==> config.mk <==
export PLATFORM = ihp-sg13g2
export DESIGN_NAME = miner_nonce_arbiter
export DESIGN_NICKNAME = d
export VERILOG_FILES = /design/src/rtl/miner_nonce_arbiter.sv
export SDC_FILE = /design/constraint.sdc
export NUM_CORES = 1
export LEC_CHECK = 0
export BUFFER_PORTS_ARGS = -buffer_cell sg13g2_buf_4
export CELL_PAD_IN_SITES_DETAIL_PLACEMENT = 0
export CELL_PAD_IN_SITES_GLOBAL_PLACEMENT = 2
export CORE_ASPECT_RATIO = 0.6
export CORE_UTILIZATION = 38
export DETAILED_ROUTE_END_ITERATION = 8
export PLACE_DENSITY = 0.86
export SETUP_SLACK_MARGIN = 0.1
export SYNTH_ARGS = -nofsm -noshare
export SYNTH_HDL_FRONTEND = slang
export SYNTH_SLANG_ARGS = --single-unit
==> constraint.sdc <==
create_clock -name i_hash_clk -period 5.6 [get_ports i_hash_clk]
set_input_delay 0.28 -clock i_hash_clk [delete_from_list [all_inputs] [get_ports i_hash_clk]]
set_output_delay 0.28 -clock i_hash_clk [all_outputs]
set_load 0.1 [all_outputs]
==> src/rtl/miner_nonce_arbiter.sv <==
// miner_nonce_arbiter: hands interleaved nonces to CORES hash cores and realigns
// their results across PIPE_LAT cycles. Hashes whose top bits meet the difficulty
// are queued in a small first-word-fallthrough FIFO that is drained with valid/ready.
// Optional build macro MINER_DIFF_RUNTIME_EN: adds i_difficulty [5:0], sampled on start.

// Per-core lane: issued nonce, realigned nonce and difficulty hit flag
module miner_nonce_lane #(
    parameter int HASH_W = 32,
    parameter int LANE   = 0
) (
    input  logic [31:0]       i_run_cnt,
    input  logic [31:0]       i_dly_cnt,
    input  logic              i_dly_vld,
    input  logic              i_hash_valid,
    input  logic [HASH_W-1:0] i_hash,
    input  logic [HASH_W-1:0] i_mask,
    output logic [31:0]       o_nonce,
    output logic [31:0]       o_hit_nonce,
    output logic              o_hit
);
    assign o_nonce     = i_run_cnt + 32'(LANE);
    assign o_hit_nonce = i_dly_cnt + 32'(LANE);
    assign o_hit       = i_dly_vld & i_hash_valid & ~|(i_hash & i_mask);
endmodule

module miner_nonce_arbiter #(
    parameter int CORES      = 4,
    parameter int HASH_W     = 32,
    parameter int DIFFICULTY = 12,
    parameter int PIPE_LAT   = 0,
    parameter int FIFO_DEPTH = 4
) (
    input  logic                         i_hash_clk,
    input  logic                         i_rst_n,
    input  logic                         i_start,
    input  logic                         i_stop,
    input  logic [31:0]                  i_nonce_base,
`ifdef MINER_DIFF_RUNTIME_EN
    input  logic [5:0]                   i_difficulty,
`endif
    output logic [CORES-1:0][31:0]       o_core_nonce,
    input  logic [CORES-1:0][HASH_W-1:0] i_core_hash,
    input  logic [CORES-1:0]             i_core_hash_valid,
    output logic                         o_busy,
    output logic                         o_exhausted,
    output logic                         o_golden_valid,
    input  logic                         i_golden_ready,
    output logic [31:0]                  o_golden_nonce,
    output logic [3:0]                   o_golden_core,
    output logic [7:0]                   o_drop_count
);
    localparam int AW  = $clog2(FIFO_DEPTH);
    localparam int CW  = AW + 1;
    localparam int DCW = $clog2(PIPE_LAT + 2);

    typedef enum logic [1:0] {S_IDLE, S_RUN, S_DRAIN} state_t;

    state_t                   r_state, w_next;
    logic [31:0]              r_counter;
    logic                     r_exhausted;
    logic [DCW-1:0]           r_drain_cnt;
    logic [7:0]               r_drop;
    logic                     w_busy, w_run, w_accept, w_carry, w_drain_done;
    logic [31:0]              w_dly_cnt;
    logic                     w_dly_vld;
    logic [HASH_W-1:0]        w_mask;
    logic [CORES-1:0][31:0]   w_lane_nonce, w_hit_nonce;
    logic [CORES-1:0]         w_hit;
    logic                     w_any_hit;
    logic [3:0]               w_win_idx;
    logic [31:0]              w_win_nonce;
    logic [4:0]               w_hit_cnt, w_drops;
    logic [8:0]               w_drop_sum;
    logic [7:0]               w_drop_next;

    logic [31:0]              r_mem_nonce [FIFO_DEPTH];
    logic [3:0]               r_mem_core  [FIFO_DEPTH];
    logic [AW-1:0]            r_wr_ptr, r_rd_ptr;
    logic [CW-1:0]            r_count;
    logic                     w_full, w_push, w_pop;

    assign w_accept     = (r_state == S_IDLE) && i_start;
    assign w_carry      = 1'(({1'b0, r_counter} + 33'(CORES)) >> 32);
    assign w_drain_done = (r_drain_cnt == DCW'(PIPE_LAT));

    // State register
    always_ff @(posedge i_hash_clk or negedge i_rst_n) begin
        if (!i_rst_n) r_state <= S_IDLE;
        else          r_state <= w_next;
    end

    // Next-state: last batch still goes out on the stop/wrap cycle
    always_comb begin
        w_next = r_state;
        case (r_state)
            S_IDLE:  if (i_start) w_next = S_RUN;
            S_RUN:   if (i_stop || w_carry) w_next = S_DRAIN;
            S_DRAIN: if (w_drain_done) w_next = S_IDLE;
            default: w_next = S_IDLE;
        endcase
    end

    // FSM outputs; nonces read as zero while idle
    always_comb begin
        w_busy = (r_state != S_IDLE);
        w_run  = (r_state == S_RUN);
        for (int i = 0; i < CORES; i++)
            o_core_nonce[i] = w_busy ? w_lane_nonce[i] : 32'd0;
    end

    // Nonce counter and sticky wrap flag; counter freezes on the final batch
    always_ff @(posedge i_hash_clk or negedge i_rst_n) begin
        if (!i_rst_n) begin
            r_counter   <= '0;
            r_exhausted <= 1'b0;
        end else if (w_accept) begin
            r_counter   <= i_nonce_base;
            r_exhausted <= 1'b0;
        end else if (w_run) begin
            if (w_carry) r_exhausted <= 1'b1;
            if (!(i_stop || w_carry)) r_counter <= r_counter + 32'(CORES);
        end
    end

    // Drain length covers the pipeline so the last batch is still evaluated
    always_ff @(posedge i_hash_clk or negedge i_rst_n) begin
        if (!i_rst_n)                r_drain_cnt <= '0;
        else if (r_state == S_DRAIN) r_drain_cnt <= r_drain_cnt + 1'b1;
        else                         r_drain_cnt <= '0;
    end

`ifdef MINER_DIFF_RUNTIME_EN
    logic [7:0] r_diff, w_diff_clamp;

    // Clamp requested difficulty to 1..HASH_W
    always_comb begin
        w_diff_clamp = {2'b00, i_difficulty};
        if (w_diff_clamp == 8'd0)            w_diff_clamp = 8'd1;
        else if (w_diff_clamp > 8'(HASH_W)) w_diff_clamp = 8'(HASH_W);
    end

    // Difficulty held for the whole run including drain
    always_ff @(posedge i_hash_clk or negedge i_rst_n) begin
        if (!i_rst_n)      r_diff <= 8'(DIFFICULTY);
        else if (w_accept) r_diff <= w_diff_clamp;
    end

    assign w_mask = ~({HASH_W{1'b1}} >> r_diff);
`else
    assign w_mask = ~({HASH_W{1'b1}} >> DIFFICULTY);
`endif

    generate
        if (PIPE_LAT == 0) begin : g_nopipe
            assign w_dly_cnt = r_counter;
            assign w_dly_vld = w_run;
        end else begin : g_pipe
            logic [PIPE_LAT-1:0][31:0] r_cnt_pipe;
            logic [PIPE_LAT-1:0]       r_vld_pipe;

            // Delay batch base and run-valid to meet the core results
            always_ff @(posedge i_hash_clk or negedge i_rst_n) begin
                if (!i_rst_n) begin
                    r_cnt_pipe <= '0;
                    r_vld_pipe <= '0;
                end else begin
                    r_cnt_pipe[0] <= r_counter;
                    r_vld_pipe[0] <= w_run;
                    for (int k = 1; k < PIPE_LAT; k++) begin
                        r_cnt_pipe[k] <= r_cnt_pipe[k-1];
                        r_vld_pipe[k] <= r_vld_pipe[k-1];
                    end
                end
            end

            assign w_dly_cnt = r_cnt_pipe[PIPE_LAT-1];
            assign w_dly_vld = r_vld_pipe[PIPE_LAT-1];
        end

        for (genvar g = 0; g < CORES; g++) begin : g_lane
            miner_nonce_lane #(.HASH_W(HASH_W), .LANE(g)) u_lane (
                .i_run_cnt   (r_counter),
                .i_dly_cnt   (w_dly_cnt),
                .i_dly_vld   (w_dly_vld),
                .i_hash_valid(i_core_hash_valid[g]),
                .i_hash      (i_core_hash[g]),
                .i_mask      (w_mask),
                .o_nonce     (w_lane_nonce[g]),
                .o_hit_nonce (w_hit_nonce[g]),
                .o_hit       (w_hit[g])
            );
        end
    endgenerate

    // Lowest-index hit wins the single push slot; count all hits
    always_comb begin
        w_any_hit   = 1'b0;
        w_win_idx   = '0;
        w_win_nonce = '0;
        w_hit_cnt   = '0;
        for (int i = CORES - 1; i >= 0; i--) begin
            if (w_hit[i]) begin
                w_any_hit   = 1'b1;
                w_win_idx   = 4'(i);
                w_win_nonce = w_hit_nonce[i];
            end
        end
        for (int i = 0; i < CORES; i++)
            w_hit_cnt = w_hit_cnt + {4'd0, w_hit[i]};
    end

    assign w_full      = (r_count == CW'(FIFO_DEPTH));
    assign w_pop       = (r_count != '0) && i_golden_ready;
    assign w_push      = w_any_hit && (!w_full || w_pop);
    assign w_drops     = w_hit_cnt - {4'd0, w_push};
    assign w_drop_sum  = {1'b0, r_drop} + {4'd0, w_drops};
    assign w_drop_next = w_drop_sum[8] ? 8'hFF : w_drop_sum[7:0];

    // Saturating drop counter, cleared when a new run is accepted
    always_ff @(posedge i_hash_clk or negedge i_rst_n) begin
        if (!i_rst_n)      r_drop <= '0;
        else if (w_accept) r_drop <= '0;
        else               r_drop <= w_drop_next;
    end

    // Golden FIFO: storage, pointers and occupancy; survives across runs
    always_ff @(posedge i_hash_clk or negedge i_rst_n) begin
        if (!i_rst_n) begin
            for (int k = 0; k < FIFO_DEPTH; k++) begin
                r_mem_nonce[k] <= '0;
                r_mem_core[k]  <= '0;
            end
            r_wr_ptr <= '0;
            r_rd_ptr <= '0;
            r_count  <= '0;
        end else begin
            if (w_push) begin
                r_mem_nonce[r_wr_ptr] <= w_win_nonce;
                r_mem_core[r_wr_ptr]  <= w_win_idx;
                r_wr_ptr              <= r_wr_ptr + 1'b1;
            end
            if (w_pop) r_rd_ptr <= r_rd_ptr + 1'b1;
            case ({w_push, w_pop})
                2'b10:   r_count <= r_count + 1'b1;
                2'b01:   r_count <= r_count - 1'b1;
                default: r_count <= r_count;
            endcase
        end
    end

    assign o_busy         = w_busy;
    assign o_exhausted    = r_exhausted;
    assign o_golden_valid = (r_count != '0);
    assign o_golden_nonce = r_mem_nonce[r_rd_ptr];
    assign o_golden_core  = r_mem_core[r_rd_ptr];
    assign o_drop_count   = r_drop;
endmodule
==> ihp-sg13g2_excerpts/config.mk <==
# Some lines of ihp-sg13g2/config.mk
# The design's config.mk overrides what is set with ?=.
export DONT_USE_CELLS += \
sg13g2_lgcp_1 \
sg13g2_sighold \
sg13g2_slgcp_1 \
sg13g2_dfrbp_2
export IO_PLACER_V ?= Metal2
export IO_PLACER_H ?= Metal3
export CORE_MARGIN ?= 17.5
export PLACE_DENSITY ?= 0.65
export MIN_ROUTING_LAYER    ?= Metal2
export MAX_ROUTING_LAYER    ?= Metal5
==> ihp-sg13g2_excerpts/tech.lef <==
# Some lines of ihp-sg13g2/lef/sg13g2_tech.lef
LAYER Metal1
  TYPE ROUTING ;
  DIRECTION HORIZONTAL ;
  PITCH 0.42 ;
  WIDTH 0.16 ;
END Metal1
LAYER Metal2
  TYPE ROUTING ;
  DIRECTION VERTICAL ;
  PITCH 0.48 ;
  WIDTH 0.20 ;
END Metal2
LAYER Metal3
  TYPE ROUTING ;
  DIRECTION HORIZONTAL ;
  PITCH 0.42 ;
  WIDTH 0.20 ;
END Metal3
LAYER Metal4
  TYPE ROUTING ;
  DIRECTION VERTICAL ;
  PITCH 0.48 ;
  WIDTH 0.20 ;
END Metal4
LAYER Metal5
  TYPE ROUTING ;
  DIRECTION HORIZONTAL ;
  PITCH 0.42 ;
  WIDTH 0.20 ;
END Metal5
# Some lines of ihp-sg13g2/lef/sg13g2_stdcell.lef
SITE CoreSite
  CLASS CORE ;
  SIZE 0.48 BY 3.78 ;
END CoreSite
==> ihp-sg13g2_excerpts/setRC.tcl <==
# Some lines of ihp-sg13g2/setRC.tcl
# Resistance in kohm and capacitance in pF, per um of wire. Final timing uses extracted values instead.
set_layer_rc -layer Metal2 -resistance 2.53519E-03 -capacitance 1.69121E-04
set_layer_rc -layer Metal3 -resistance 1.54329E-03 -capacitance 1.82832E-04
set_layer_rc -layer Metal4 -resistance 6.31424E-04 -capacitance 1.66454E-04
set_layer_rc -layer Metal5 -resistance 6.84051E-04 -capacitance 8.57431E-05
set_wire_rc -signal -resistance 2.07259E-03 -capacitance 1.73072E-04
set_wire_rc -clock -resistance 2.48603E-03 -capacitance 1.44812E-04
==> ihp-sg13g2_excerpts/cells.lib <==
/* Excerpt of the cell library that the flow read, with its values unchanged. Cells: for some kinds
   of gate, the type with the most instances after synthesis of the first run. It also covers part
   of the worst setup path after layout of the first run. Some of that path's arcs have their delay
   table, with only the index points near the path's slews and loads. Of an arc's conditions, only
   those that set its delay on the path are kept. Other cells, attributes and tables are omitted. */
/* ihp-sg13g2/lib/sg13g2_stdcell_typ_1p20V_25C.lib */
library (sg13g2_stdcell_typ_1p20V_25C) {
  delay_model : table_lookup;
  capacitive_load_unit (1,pf);
  leakage_power_unit : "1pW";
  time_unit : "1ns";
  voltage_unit : "1V";
  nom_temperature : 25;
  nom_voltage : 1.2;
  operating_conditions (sg13g2_stdcell_typ_1p20V_25C) {
    process : 1;
    temperature : 25;
    voltage : 1.2;
  }
  lu_table_template (TIMING_DELAY_7x7ds1) {
    variable_1 : input_net_transition;
    variable_2 : total_output_net_capacitance;
  }
  cell (sg13g2_buf_4) {
    area : 14.5152;
    pin (X) {
      direction : "output";
      function : "A";
      timing () {
        related_pin : "A";
        timing_sense : positive_unate;
        timing_type : combinational;
        cell_rise (TIMING_DELAY_7x7ds1) {
          index_1 ("0.0966, 0.174");
          index_2 ("0.001, 0.0936, 0.156");
          values ( \
            "0.112562, 0.189354, 0.233147", \
            "0.142069, 0.221334, 0.264958" \
          );
        }
      }
    }
    pin (A) {
      direction : "input";
      capacitance : 0.00370215;
    }
  }
  cell (sg13g2_dfrbpq_1) {
    area : 48.9888;
    cell_leakage_power : 510.516;
    pin (Q) {
      direction : "output";
      function : "IQ";
    }
    pin (CLK) {
      direction : "input";
      capacitance : 0.00276968;
    }
    pin (D) {
      direction : "input";
      capacitance : 0.00141962;
    }
    pin (RESET_B) {
      direction : "input";
      capacitance : 0.00508666;
    }
    ff (IQ,IQN) {
      clear : "RESET_B'";
      clocked_on : "CLK";
      next_state : "D";
    }
  }
  cell (sg13g2_inv_1) {
    area : 5.4432;
    pin (Y) {
      direction : "output";
      function : "!(A)";
      timing () {
        related_pin : "A";
        timing_sense : negative_unate;
        timing_type : combinational;
        cell_rise (TIMING_DELAY_7x7ds1) {
          index_1 ("0.174, 0.3294, 0.6408");
          index_2 ("0.001, 0.0234, 0.039");
          values ( \
            "0.0494593, 0.16103, 0.211237", \
            "0.06145, 0.213087, 0.276414", \
            "0.0755205, 0.288689, 0.374069" \
          );
        }
      }
    }
    pin (A) {
      direction : "input";
      capacitance : 0.00286745;
    }
  }
  cell (sg13g2_nand2_1) {
    area : 7.2576;
    cell_leakage_power : 81.2456;
    pin (Y) {
      direction : "output";
      function : "!(A*B)";
    }
    pin (A) {
      direction : "input";
      capacitance : 0.00288593;
    }
    pin (B) {
      direction : "input";
      capacitance : 0.00297812;
    }
  }
  cell (sg13g2_nand4_1) {
    area : 10.8864;
    pin (Y) {
      direction : "output";
      function : "!(A*B*C*D)";
      timing () {
        related_pin : "C";
        timing_sense : negative_unate;
        timing_type : combinational;
        cell_fall (TIMING_DELAY_7x7ds1) {
          index_1 ("0.174, 0.3294, 0.6408");
          index_2 ("0.039, 0.0648, 0.108");
          values ( \
            "0.436788, 0.639716, 0.978718", \
            "0.487556, 0.692292, 1.03187", \
            "0.57861, 0.793643, 1.13878" \
          );
        }
      }
    }
    pin (A) {
      direction : "input";
      capacitance : 0.00287103;
    }
    pin (B) {
      direction : "input";
      capacitance : 0.00301034;
    }
    pin (C) {
      direction : "input";
      capacitance : 0.00302907;
    }
    pin (D) {
      direction : "input";
      capacitance : 0.00299934;
    }
  }
  cell (sg13g2_nor2_1) {
    area : 7.2576;
    cell_leakage_power : 82.9235;
    pin (Y) {
      direction : "output";
      function : "!(A+B)";
    }
    pin (A) {
      direction : "input";
      capacitance : 0.00304068;
    }
    pin (B) {
      direction : "input";
      capacitance : 0.00291906;
    }
  }
  cell (sg13g2_nor2_2) {
    area : 10.8864;
    pin (Y) {
      direction : "output";
      function : "!(A+B)";
      timing () {
        related_pin : "B";
        timing_sense : negative_unate;
        timing_type : combinational;
        cell_rise (TIMING_DELAY_7x7ds1) {
          index_1 ("0.3294, 0.6408");
          index_2 ("0.039, 0.0648");
          values ( \
            "0.266687, 0.354271", \
            "0.346924, 0.456857" \
          );
        }
      }
    }
    pin (A) {
      direction : "input";
      capacitance : 0.00580332;
    }
    pin (B) {
      direction : "input";
      capacitance : 0.00560432;
    }
  }
  cell (sg13g2_or2_1) {
    area : 9.072;
    pin (X) {
      direction : "output";
      function : "(A+B)";
      timing () {
        related_pin : "A";
        timing_sense : positive_unate;
        timing_type : combinational;
        cell_rise (TIMING_DELAY_7x7ds1) {
          index_1 ("0.174, 0.3294");
          index_2 ("0.039, 0.0648, 0.108");
          values ( \
            "0.228309, 0.299867, 0.419418", \
            "0.264793, 0.336617, 0.45612" \
          );
        }
      }
    }
    pin (A) {
      direction : "input";
      capacitance : 0.00246875;
    }
    pin (B) {
      direction : "input";
      capacitance : 0.00229712;
    }
  }
  cell (sg13g2_xor2_1) {
    area : 14.5152;
    pin (X) {
      direction : "output";
      function : "(A^B)";
      timing () {
        related_pin : "B";
        timing_sense : positive_unate;
        timing_type : combinational;
        when : "!A";
        cell_fall (TIMING_DELAY_7x7ds1) {
          index_1 ("0.0966, 0.174");
          index_2 ("0.001, 0.0234");
          values ( \
            "0.112178, 0.174534", \
            "0.133433, 0.197358" \
          );
        }
      }
    }
    pin (A) {
      direction : "input";
      capacitance : 0.00574527;
    }
    pin (B) {
      direction : "input";
      capacitance : 0.00513561;
    }
  }
}
# Word-level counts from Yosys, hierarchy flattened
# Index checks and enable logic that the tools add are counted.
# word_totals
reg_bits	195
inputBits	169
output_inout_bits	175
# classes
n_addsub	15
n_lt_le_gt_ge	3
n_eq_ne	9
n_mux	42
bitwise	10
n_reduce_logical	24
# op_table
operator	count
two-way mux 32 bit	14
bitwise mux 128 bit	1
adder 32 x 2 -> 32 bit (second input constant)	2
binary-select mux 32 bit (select 2 bit)	1
demux 32 bit (select 2 bit)	1
OR reduction 12 bit	4
adder 32 x 3 -> 33 bit (second input constant)	1
adder 32 x 1 -> 32 bit (second input constant)	1
adder 32 x 3 -> 32 bit (second input constant)	1
two-way mux 4 bit	6
bitwise mux 16 bit	1
two-way mux 8 bit	2
adder 8 x 5 -> 9 bit	1
bitwise AND 1 bit	8
binary-select mux 4 bit (select 2 bit)	1
demux 4 bit (select 2 bit)	1
two-way mux 1 bit	8
two-way mux 2 bit	4
!= test 2 bit (second input constant)	4
nonzero test 2 bit	4
>= comparator 3 bit (second input constant)	2
NOT 2 -> 3 bit	2
one-hot mux 2 bit (3 select lines)	1
one-hot mux 3 bit (2 select lines)	1
19 further kinds	31

# Depth between registers and ports, before layout
# Gate-level depths: netlist of the first run.
# logic_depth
depth_word	12
ltp_mapped	14

# By module
# A second synthesis of the first run with hierarchy kept.
# hier_totals
cells_unflattened	1704
area_unflattened_um2	26827.8
# by_module_without_submodules
mod	n_inst	cells_per_inst	area_each_um2
miner_nonce_arbiter	1	995	18917.4
miner_nonce_lane (g_lane[3].u_lane)	1	216	2581.3
miner_nonce_lane (g_lane[2].u_lane)	1	208	2352.7
miner_nonce_lane (g_lane[1].u_lane)	1	197	2249.3
miner_nonce_lane (g_lane[0].u_lane)	1	88	727.0

# Worst setup path before layout of the first run
# OpenSTA, ideal clock, no wires.
# synth_timing
path_kind	register -> output
startpoint	register r_counter[21]
endpoint	output port o_core_nonce[95] (netlist name)
arrival_time_ps	1954
slack_ps	3366
stages_incl_launch_ff	10
n_path_buf	2
cell_sequence	dfrbpq_1 buf_16 and4_2 nand4_1 nor4_2 and3_1 buf_8 nand3_1 xnor2_1 nor2_1
# synth_lines
item	line_no	rtl
start: declaration	59	logic [31:0] r_counter;
start signal: assignment	117	r_counter <= i_nonce_base;
start signal: assignment	121	if (!(i_stop || w_carry)) r_counter <= r_counter + 32'(CORES);
end: declaration	41	output logic [CORES-1:0][31:0] o_core_nonce,

# Cells and area after synthesis of the first run, for the excerpt's cell types
# synth_cells_by_type
lib_cell	count	area_um2
nor2_1	200	1451.5
dfrbpq_1	187	9160.9
nand2_1	127	921.7
inv_1	40	217.7
xor2_1	38	551.6
nand4_1	23	250.4
buf_4	10	145.2
or2_1	9	81.6
nor2_2	8	87.1
other types (28)	782	10123.7
all cells	1424	22991.5

# Slew, load and delay along the final worst setup path of the first run
# With extracted wires. A load is pins plus wire; the timer also models wire resistance, so a delay can differ from the table's value at that load.
# layout_path_start
path_kind	register -> output
launch_clock_arrival_ns	0.2896
# layout_path_arcs
lib_cell	arc	edge_in_out	input_wire_delay_ns	input_slew_ns	load_pF	cell_delay_ns
dfrbpq_1	CLK to Q	rise to rise	0.0000	0.0224	0.0478	0.2910
or2_1	A to X	rise to rise	0.0002	0.1982	0.0693	0.3174
nand4_1	C to Y	rise to fall	0.0013	0.2842	0.0489	0.5500
nor2_2	B to Y	fall to rise	0.0022	0.5540	0.0448	0.3472
nand3_1	C to Y	rise to fall	0.0009	0.2898	0.0303	0.3276
inv_1	A to Y	fall to rise	0.0004	0.2804	0.0040	0.0765
nand3_1	C to Y	rise to fall	0.0000	0.0651	0.0161	0.1658
xor2_1	B to X	fall to fall	0.0002	0.1734	0.0045	0.1432
nor2_1	B to Y	fall to rise	0.0000	0.0720	0.0143	0.1348
buf_4	A to X	rise to rise	0.0004	0.1381	0.1022	0.2117
# layout_path_end
arrival_time_ns	2.8619
required_ns	5.3200
slack_ns	2.4581

==> results of run 1 <==
-- worst min path at each step --
stage,depth (start not counted),from,end
6_report,3,i_nonce_base[9],r_counter[9]
5_1_grt,1,i_rst_n,r_mem_nonce[92]
4_1_cts,3,i_nonce_base[9],r_counter[9]
3_5_place_dp,1,r_drain_cnt,r_drain_cnt
3_3_place_gp,1,r_drain_cnt,r_drain_cnt
2_1_floorplan,1,r_drain_cnt,r_drain_cnt
-- metal layers --
| metal | share of wire, % | vias to the layer above | routed length (um) |
|---|---|---|---|
| Metal5 | 0.091 | - | 59 |
| Metal4 | 2.1 | 6 | 1347 |
| Metal3 | 50 | 210 | 32580 |
| Metal2 | 47 | 5457 | 30730 |
| Metal1 | - | 5713 | - |
-- sequential cells by signal (all words and copies together), names as in the netlist --
register	count
r_counter	32
r_rd_ptr	2
r_count	3
o_exhausted	1
r_mem_nonce	128
o_drop_count	8
r_mem_core	8
r_drain_cnt	1
r_state	2
r_wr_ptr	2
-- through the flow --
| stage | power [mW] | util, % |
|---|---|---|
| after floorplan | 5.001 | - |
| after global placement | 5.999 | 44.15 |
| after detailed placement | 6.011 | 44.15 |
| after CTS | 7.800 | 47.90 |
| after global routing | 8.030 | 47.90 |
| final | 7.778 | 47.90 |
-- where the power goes --
| group | total, mW | switching, mW | internal, mW |
|---|---|---|---|
| Sequential | 2.10 | 0.117 | 1.98 |
| Clock | 1.79 | 0.514 | 1.27 |
| Combinational | 3.89 | 2.76 | 1.13 |
| Total | 7.78 | 3.40 | 4.38 |
-- synth_stat cells --
cell / n
nor3_2: 5
nor2b_1: 6
nor2_1: 200
or2_1: 9
nand2b_1: 16
nand3b_1: 5
buf_16: 1
and2_1: 41
xnor2_1: 77
nand3_1: 42
a221oi_1: 30
a21o_1: 9
or4_1: 4
dfrbpq_1: 187
nor2_2: 8
mux4_1: 34
buf_2: 39
buf_4: 10
nand2_1: 127
and4_1: 9
buf_8: 13
a21oi_1: 55
tielo: 1
and3_1: 9
or3_1: 4
nand4_1: 23
buf_1: 86
nor4_2: 5
inv_1: 40
nor4_1: 8
a22oi_1: 16
o21ai_1: 107
and4_2: 1
nor3_1: 35
nand2_2: 7
xor2_1: 38
mux2_1: 117
-- worst max-delay path: cells and delay by family, from the launching register on --
kind                   cells  cell delay (ns)
XOR/XNOR                   1             0.14
buffers and inverters      2             0.29
flip-flops                 1             0.29
AND/OR/NAND/NOR            6             1.85
-- kinds of logic (layout without fill, tap and decap cells) --
kind of cell	count (synthesis)	in the layout	share of synthesized area, %
AND/OR/NAND/NOR	564	564	21.09
AO/OA/AOI/OAI	217	217	9.538
other	1	2	0.03157
XOR/XNOR	115	115	7.260
buffers and inverters	189	515	7.363
multiplexers	151	151	14.87
flip-flops	187	187	39.84
-- layout make-up --
type,count,area (um^2)
fill,3461,31240
multi-input combinational,1047,12130
inverter,40,217.7
clock buffer,49,2223
clock inverter,5,27.22
timing repair buffer,421,4950
sequential,187,9161
tie,2,14.52
==> results.md, run 1 <==
* Critical path endpoint: o_core_nonce[113]
* MaxCap Viol Count at 0
* TritonRoute pass-1 iters at 4
* Final hold vios at 0
* Post-Syn Area per Cell at between 15 and 20 um^2
* Vias per cell at roughly 6.5
* Worst Hold Class: input port to register
* Post-CTS Setup Bufs at 0
* Worst R2R End: r_mem_nonce[44]
* Skew final at roughly 0.0071 ns
* Via count at 11.39k
* Tapcell Cnt at 0
* Startpoint types: register
* Die height at 225.5 um
* Placed insts at roughly 1.7k
* Failing checks: fanout limit
* Worst Path Required at 5.32 ns
* Critical path data arrival time at around 2.9 ns
* Post-route clock period utilization at between 50% and 60%
* Sequential area share after synthesis at 39.84%
* Critical-path cell with the highest stage delay: nand4_1
* Detailed Route WL at between 60000 and 70000 um
* Crit path from: r_counter[1]
* Largest net degree at the start of global routing at 17
* Max-fanout violation count at 1
* Synth cell types at 37
* Crit path time final at ~3.1 ns
* Final Max Slew Viols at 0
* Critical Path, Cell by Cell: or2_1 > nand4_1 > nor2_2 > nand3_1 > inv_1 > nand3_1 > xor2_1 > nor2_1 > buf_4
* Clock Root Buffer: buf_16
* Synthesis warning total at 1
* LEAKAGE at roughly 2200 nW
* Post-Layout Inst Area at ~29000 um^2
* GRT Metal3 Usage at between 10% and 20%
* Drt drc at 0
* Busiest grt layer: Metal2
* Max Freq at approximately 320 MHz
* Vias in the first global route at approximately 12k
* RSZ-0062 raised after global routing: false
* Metal4 usage at less than 1%
* Die Footprint at 79510 um^2
* IO Count at around 340
* Clock sink total at 187
* Slew HR at about 76%
* Largest area contributor in the netlist: dfrbpq_1
* Clk Latency, worst-skew pair at around 0.3 ns
* Initial core utilization at 38.34%
* Setup CP Type: register to output port
* R2R setup slack at between 2 and 2.5 ns
* Hpwl dp at about 53000 um
* Dpl cell area at between 20000 and 30000 um^2
* Post-CTS Hold Fix Bufs at 0
* Layout net count at about 1.9k
* Synthesized area at roughly 23000 um^2
* Crit Path Max Fanout at 8
* Die span in x at roughly 350 um
* Non-Filler Instances at between 1.5k and 2k
* Setup WS post-layout at 2.458 ns
* DP Worst Slack at 2.485 ns
* Peak VDD IR at 0.009358 V
* Longest Clk Path Bufs at 3
* Post-CTS Resized at 0
* Commonest cells after routing, fill and taps aside: 261 x buf_4, 200 x nor2_1, 187 x dfrbpq_1
* Seq cells post-synth at 187
* First-pass GRT wire length at around 95000 um
* TritonCTS clock tree: done
* Initial DRC Count at 538
* Fraction of layout cells with a size suffix above 1 at a little under a fifth
* # rows at 50
* Setup_tns at 0 ns
* Wire per inst at 36.96 um
* Setup violations, final at 0
* Clk pin slew, worst setup/hold paths at 0.02 ns
* Total CTS buffers at slightly below 50
* Cells after synthesis at 1424
* CP peak stage delay at about 0.55 ns
* Area contributors post-synth: dfrbpq_1 40%, mux2_1 9.2%, nor2_1 6.3%
* Final Wtd Congestion at roughly 0.6
* R2R cell count at 10
* Crit. End Element: output port
* ANT nets after route at 0
* Total gr overflow at 0
* Most used cell, CP: nand3_1
* Core area at roughly 60000 um^2
* Most common cell after layout, fill and taps aside: buf_4
* Min Hold Slack at ~0.14 ns
* Slew @ Worst Pin at 0.5942 ns
* H-tree levels at 5
* # port buffers at roughly 260
* Pwr per Cell Area at about 270 nW/um^2
* Total track usage at 10.51%
* Area share of the largest cell type after synthesis at between 30 and 40%
* Area grow syn2layout at 24.93%
* Diodes inserted at 0
* Status: complete, but fails checks
* Metal2 GRT Util at 22.71%
* Crit Reg-Reg Startpoint: r_state[1]
* Initial antenna violation count at 0
No activity file was read; power rests on OpenSTA's default activity.
==> inputs of run 2 (changes only) <==
CORE_UTILIZATION = 36   (was 38)
PLACE_DENSITY = 0.82   (was 0.86)
clock period = 3.07 ns   (was 5.6 ns; I/O delays follow)
==> run 2 against run 1 <==
The run still ends with fanout limit unresolved. Critical path depth up 1. Worst setup slack worse by 2.1 ns. First-iteration DRC count up 4.5%. Largest cell class unchanged.
==> results.md, run 2 (synthesized netlist as in run 1, its figures left out) <==
* Crit path from: r_counter[4] (was r_counter[1])
* Detailed Route WL at 65570 um (was 64710 um)
* Crit path time final at 2.746 ns
* Die span in x at 361.3 um (was 352.6 um)
* Hpwl dp at 53600 um (was 52700 um)
* Vias per cell at 6.467 (was 6.503)
* Critical Path, Cell by Cell: buf_1 > and4_1 > nand4_1 > nor2_2 > nand3_1 > inv_1 > nand3_1 > xor2_1 > nor2_1 > buf_4 (was or2_1 > nand4_1 > nor2_2 > nand3_1 > inv_1 > nand3_1 > xor2_1 > nor2_1 > buf_4)
* Initial DRC Count at 562 (was 538)
* Total CTS buffers at 49 (unchanged)
* Most used cell, CP: nand3_1 (unchanged)
* Total track usage at 10.14% (was 10.51%)
* Peak VDD IR at 0.03436 V (was 0.009358 V)
* ANT nets after route at 0 (unchanged)
* Final Max Slew Viols at 0 (unchanged)
* MaxCap Viol Count at 0 (unchanged)
* Final hold vios at 0 (unchanged)
* Area grow syn2layout at 25.84% (was 24.93%)
* Setup violations, final at 0 (unchanged)
* Final Wtd Congestion at 0.5908 (was 0.6025)
* H-tree levels at 5 (unchanged)
* Setup CP Type: register to output port (unchanged)
* R2R setup slack at 0.39 ns (was 2.46 ns)
* Tapcell Cnt at 0 (unchanged)
* Post-CTS Resized at 0 (unchanged)
* Vias in the first global route at 12.35k (was 12.11k)
* CP Depth at 10 (was 9)
* WP buf/inv at 3 (was 2)
* Post-route clock period utilization at around nine tenths
* Critical path data arrival time at 2.59 ns (was 2.86 ns)
* CP peak stage delay at 0.43 ns (was 0.55 ns)
* Crit Path Max Fanout at 7 (was 8)
* DP Worst Slack at 0.4520 ns (was 2.485 ns)
* Max Freq at 364.2 MHz
* Clock Root Buffer: buf_16 (unchanged)
* Clk pin slew, worst setup/hold paths at 0.02 ns (about the same)
* Diodes inserted at 0 (unchanged)
* Worst Path Required at 2.92 ns (was 5.32 ns)
* Longest Clk Path Bufs at 3 (unchanged)
* Drt drc at 0 (unchanged)
* Failing checks: fanout limit (unchanged)
* Critical path endpoint: o_core_nonce[113] (unchanged)
* Slew HR at 74.12% (was 76.30%)
* Setup_tns at 0 ns (unchanged)
* First-pass GRT wire length at 96810 um (was 94870 um)
* Die height at 230.8 um (was 225.5 um)
* FILL cells at 3744 (was 3461)
* Dpl cell area at 26550 um^2 (was 26470 um^2)
* Setup WS post-layout at 0.3245 ns (was 2.458 ns)
* Max-fanout violation count at 1 (unchanged)
* Wire per inst at 37.11 um (was 36.96 um)
* Clock sink total at 187 (unchanged)
* Initial antenna violation count at 0 (unchanged)
* R2R cell count at 11 (was 10)
* Initial core utilization at 36.59% (was 38.34%)
* RSZ-0062 raised after global routing: false (unchanged)
* Biggest registers after layout: r_mem_nonce x128, r_counter x32 (unchanged)
* Cell family with the largest share of critical-path delay: simple AND/OR/NAND/NOR gates (unchanged)
* # rows at 51 (was 50)
* Crit Reg-Reg Startpoint: r_counter[22] (was r_state[1])
* Crit. End Element: output port (unchanged)
* Critical-path cell with the highest stage delay: nand4_1 (unchanged)
* TritonCTS clock tree: done (unchanged)
* Fraction of layout cells with a size suffix above 1 at 19.35% (was 19.19%)
* Total gr overflow at 0 (unchanged)
* Slew @ Worst Pin at 0.6489 ns (was 0.5942 ns)
* Layout net count at 1933 (was 1917)
* Clk Latency, worst-skew pair at 0.30 ns (about the same)
* Largest net degree at the start of global routing at 17 (unchanged)
* LEAKAGE at 2323 nW (was 2165 nW)
* Worst R2R End: r_counter[30] (was r_mem_nonce[44])
* Status: complete, but fails checks (unchanged)
* # port buffers at 261 (unchanged)
* Via count at 11.43k (was 11.39k)
* Final Power at 14.17 mW (was 7.778 mW)
* Die Footprint at 83360 um^2 (was 79510 um^2)
* IO Count at 344 (unchanged)
* Max reg flops at 128 (unchanged)
* Post-Layout Inst Area at 28930 um^2 (was 28720 um^2)
* Worst Hold Class: input port to register (unchanged)
* Skew final at 0.008513 ns (was 0.007116 ns)
* Core area at 62830 um^2 (was 59970 um^2)
* TritonRoute pass-1 iters at 7 (was 4)
* Commonest cells after routing, fill and taps aside: 263 x buf_4, 200 x nor2_1, 187 x dfrbpq_1 (was 261 x buf_4, 200 x nor2_1, 187 x dfrbpq_1)
* Biggest register: r_mem_nonce (unchanged)
* Most common cell after layout, fill and taps aside: buf_4 (unchanged)
* Pwr per Cell Area at 489.6 nW/um^2 (was 270.8 nW/um^2)
* Startpoint types: register (unchanged)
run 2: cell count changes in the layout (fill, tap and decap cells not counted):
cell / previous run / this run
buf_4: 261 / 263
buf_1: 160 / 162
buf_2: 0 / 4
dlygate4sd3_1: 0 / 8
run 2: worst reg2reg max path, stage delays in order, from the launching register on:
cell and delay [ns]:
dfrbpq_1 0.28, and4_2 0.25, nand4_1 0.34, nor4_2 0.32, and3_1 0.30, nand3_1 0.23, nand2_2 0.16, buf_1 0.18
buf_1 0.16, o21ai_1 0.12, a221oi_1 0.18, inv_1 0.05
run 2: area by class of cell:
| type | count | area (um^2) | share of cell area (%) |
|---|---|---|---|
| sequential | 187 | 9161 | 31.66 |
| timing repair buffer | 437 | 5160 | 17.83 |
| multi-input combinational | 1047 | 12130 | 41.93 |
| clock inverter | 5 | 27.22 | 0.09406 |
| inverter | 40 | 217.7 | 0.7525 |
| tie | 2 | 14.52 | 0.05017 |
| clock buffer | 49 | 2223 | 7.682 |
run 2: power breakdown:
| part | switching, mW | total [mW] | internal [mW] |
|---|---|---|---|
| Sequential | 0.247 | 3.86 | 3.61 |
| Clock | 0.935 | 3.25 | 2.32 |
| Combinational | 4.98 | 7.05 | 2.07 |
| Total | 6.17 | 14.2 | 8.00 |
run 2: timing repair:
action	4_1_cts	5_1_grt
hold buffers	8	0
hold endpoints to repair	8	0
setup buffers	0	0
run 2: through the flow:
stage	hold slack, ns	util [%]	std cells
global placement	0.2453	42.26	1705
floorplan	0.2304	-	1425
CTS	0.001236	46.05	1767
detailed placement	0.2467	42.26	1705
global route	0.01235	46.05	1767
finish	0.02117	46.05	1767
run 2: worst min path at each step:
stage / from / to / slack (ns) / depth (start not counted)
2_1_floorplan: r_drain_cnt / r_drain_cnt / 0.23 / 1
4_1_cts: i_nonce_base[3] / r_counter[3] / 0.001 / 3
6_report: i_nonce_base[3] / r_counter[3] / 0.02 / 3
3_3_place_gp: r_drain_cnt / r_drain_cnt / 0.25 / 1
5_1_grt: i_nonce_base[27] / r_counter[27] / 0.01 / 3
3_5_place_dp: r_drain_cnt / r_drain_cnt / 0.25 / 1
run 2: per-layer routing:
metal / wire (um) / global-route usage, % / part of all wire [%] / vias to the layer above
Metal1: - / - / - / 5753
Metal2: 32260 / 22.66 / 49 / 5407
Metal3: 31640 / 18.02 / 48 / 237
Metal4: 1191 / 0.07104 / 1.8 / 31
Metal5: 483 / 0.1748 / 0.74 / -
==> inputs of run 3 (changes only) <==
CORE_ASPECT_RATIO = 1.25   (was 0.6)
==> run 3 against run 2 <==
Flip-flop and latch count did not move. Sequential power barely moved. Via count rose by 0.81%. Highest routed layer unchanged. Total power barely moved. The flow still finishes with violations (fanout limit). Clock skew rose by 0.0033 ns. Fmax fell by 0.20%. Clock power barely moved. Die area fell by 0.56%.
==> results.md, run 3 (synthesized netlist as in run 1, its figures left out) <==
* Status: complete, but fails checks (unchanged)
* Failing checks: fanout limit (unchanged)
* Setup CP Type: register to output port (unchanged)
* H-tree levels at 5 (unchanged)
* Vias per cell at 6.520 (was 6.467)
* Skew final at 0.01183 ns (was 0.008513 ns)
* Clock Root Buffer: buf_16 (unchanged)
* Metal4 usage at 0.4287% (was 0.07104%)
* Startpoint types: register (unchanged)
* Max-fanout violation count at 1 (unchanged)
* # port buffers at 261 (unchanged)
* RSZ-0062 raised after global routing: false (unchanged)
* Total gr overflow at 0 (unchanged)
* Dpl cell area at 26540 um^2 (was 26550 um^2)
* Diodes inserted at 0 (unchanged)
* Worst Path Required at 2.92 ns (about the same)
* Slew HR at 77.13% (was 74.12%)
* Metal2 GRT Util at 25.05% (was 22.66%)
* Detailed Route WL at 64280 um (was 65570 um)
* Hpwl dp at 53260 um (was 53600 um)
* Peak VDD IR at 0.02697 V (was 0.03436 V)
* GRT Metal3 Usage at 15.53% (was 18.02%)
* Wire per inst at 36.38 um (was 37.11 um)
* IO Count at 344 (unchanged)
* Commonest cells after routing, fill and taps aside: 262 x buf_4, 200 x nor2_1, 187 x dfrbpq_1 (was 263 x buf_4, 200 x nor2_1, 187 x dfrbpq_1)
* Post-route clock period utilization at 89.61% (was 89.43%)
* Die Footprint at 82890 um^2 (was 83360 um^2)
* Core area at 63100 um^2 (was 62830 um^2)
* Die height at 317.6 um (was 230.8 um)
* Non-Filler Instances at 1767 (unchanged)
* Max reg flops at 128 (unchanged)
* Setup WS post-layout at 0.3189 ns (was 0.3245 ns)
* Critical path data arrival time at 2.60 ns (was 2.59 ns)
* Placed insts at 1705 (unchanged)
* Worst Hold Class: input port to register (unchanged)
* MaxCap Viol Count at 0 (unchanged)
* Fraction of layout cells with a size suffix above 1 at 19.13% (was 19.35%)
* Biggest register: r_mem_nonce (unchanged)
* Pwr per Cell Area at 490.3 nW/um^2 (was 489.6 nW/um^2)
* Final hold vios at 0 (unchanged)
* Initial core utilization at 36.43% (was 36.59%)
* Clock sink total at 187 (unchanged)
* Setup_tns at 0 ns (unchanged)
* Drt drc at 0 (unchanged)
* First-pass GRT wire length at 93420 um (was 96810 um)
* Initial DRC Count at 795 (was 562)
* TritonCTS clock tree: done (unchanged)
* Post-CTS Resized at 0 (unchanged)
* Min Hold Slack at 0.02712 ns (was 0.02117 ns)
* Crit. End Element: output port (unchanged)
* DP Worst Slack at 0.5192 ns (was 0.4520 ns)
* Largest net degree at the start of global routing at 17 (unchanged)
* Biggest registers after layout: r_mem_nonce x128, r_counter x32 (unchanged)
* ANT nets after route at 0 (unchanged)
* Final Wtd Congestion at 0.5542 (was 0.5908)
* Area grow syn2layout at 25.79% (was 25.84%)
* Total CTS buffers at 49 (unchanged)
* Tapcell Cnt at 0 (unchanged)
* Longest Clk Path Bufs at 3 (unchanged)
* Setup violations, final at 0 (unchanged)
* Post-Layout Inst Area at 28920 um^2 (was 28930 um^2)
* Via count at 11.52k (was 11.43k)
* Max Freq at 363.5 MHz (was 364.2 MHz)
* Clk Latency, worst-skew pair at 0.30 ns (about the same)
* Die span in x at 261.0 um (was 361.3 um)
* Busiest grt layer: Metal2 (unchanged)
* Total track usage at 10.01% (was 10.14%)
* Post-CTS Hold Fix Bufs at 7 (was 8)
* Post-CTS Setup Bufs at 0 (unchanged)
* Initial antenna violation count at 0 (unchanged)
* Crit Path Max Fanout at 8 (was 7)
* Layout net count at 1933 (unchanged)
* # rows at 74 (was 51)
* Fin util at 45.83% (was 46.05%)
* Clk pin slew, worst setup/hold paths at 0.02 ns (about the same)
* Final Max Slew Viols at 0 (unchanged)
* Most common cell after layout, fill and taps aside: buf_4 (unchanged)
* Final Power at 14.18 mW (was 14.17 mW)
* TritonRoute pass-1 iters at 4 (was 7)
* Slew @ Worst Pin at 0.5735 ns (was 0.6489 ns)
* Crit path time final at 2.751 ns (was 2.746 ns)
* LEAKAGE at 2329 nW (was 2323 nW)
* Vias in the first global route at 11.91k (was 12.35k)
## run 3: cell type report
class	instances	area, um^2
inverters	40	217.7
clock buffers	49	2223
flip-flops and latches	187	9161
repair buffers	437	5147
multi-input cells	1047	12130
clock inverters	5	27.22
tie cells	2	14.52
fillers	3789	34180
## run 3: path summary, 6_finish.rpt
path,from,end,slack (ns),cells after the start
setup / recovery,r_counter[5],o_core_nonce[113],0.32,9
hold reg to reg,r_drain_cnt,r_drain_cnt,0.25,1
max in group asynchronous,i_rst_n,r_mem_nonce[34],1.99,5
hold / removal,i_nonce_base[0],r_counter[0],0.03,3
setup reg to reg,r_state[1],r_mem_nonce[16],0.55,8
min in group asynchronous,i_rst_n,r_mem_nonce[68],0.24,2
## run 3: report_power, final
group / internal (mW) / switching, mW / total [mW]
registers: 3.61 / 0.239 / 3.85
clock network: 2.32 / 0.912 / 3.23
logic: 2.06 / 5.03 / 7.10
total: 7.99 / 6.18 / 14.2
## run 3: layer usage
metal | vias up | share of wire, % | wire, um
Metal3 | 323 | 43 | 27770
Metal4 | 6 | 4.5 | 2920
Metal2 | 5451 | 52 | 33560
Metal5 | - | 0.050 | 32
Metal1 | 5741 | - | -
## run 3: critical path, stage by stage (launching register included)
cell and delay [ns]:
dfrbpq_1 0.28, and4_1 0.25, nand4_1 0.39, nor2_2 0.29
nand3_1 0.30, inv_1 0.07, nand3_1 0.19, xor2_1 0.15
nor2_1 0.16, buf_4 0.22
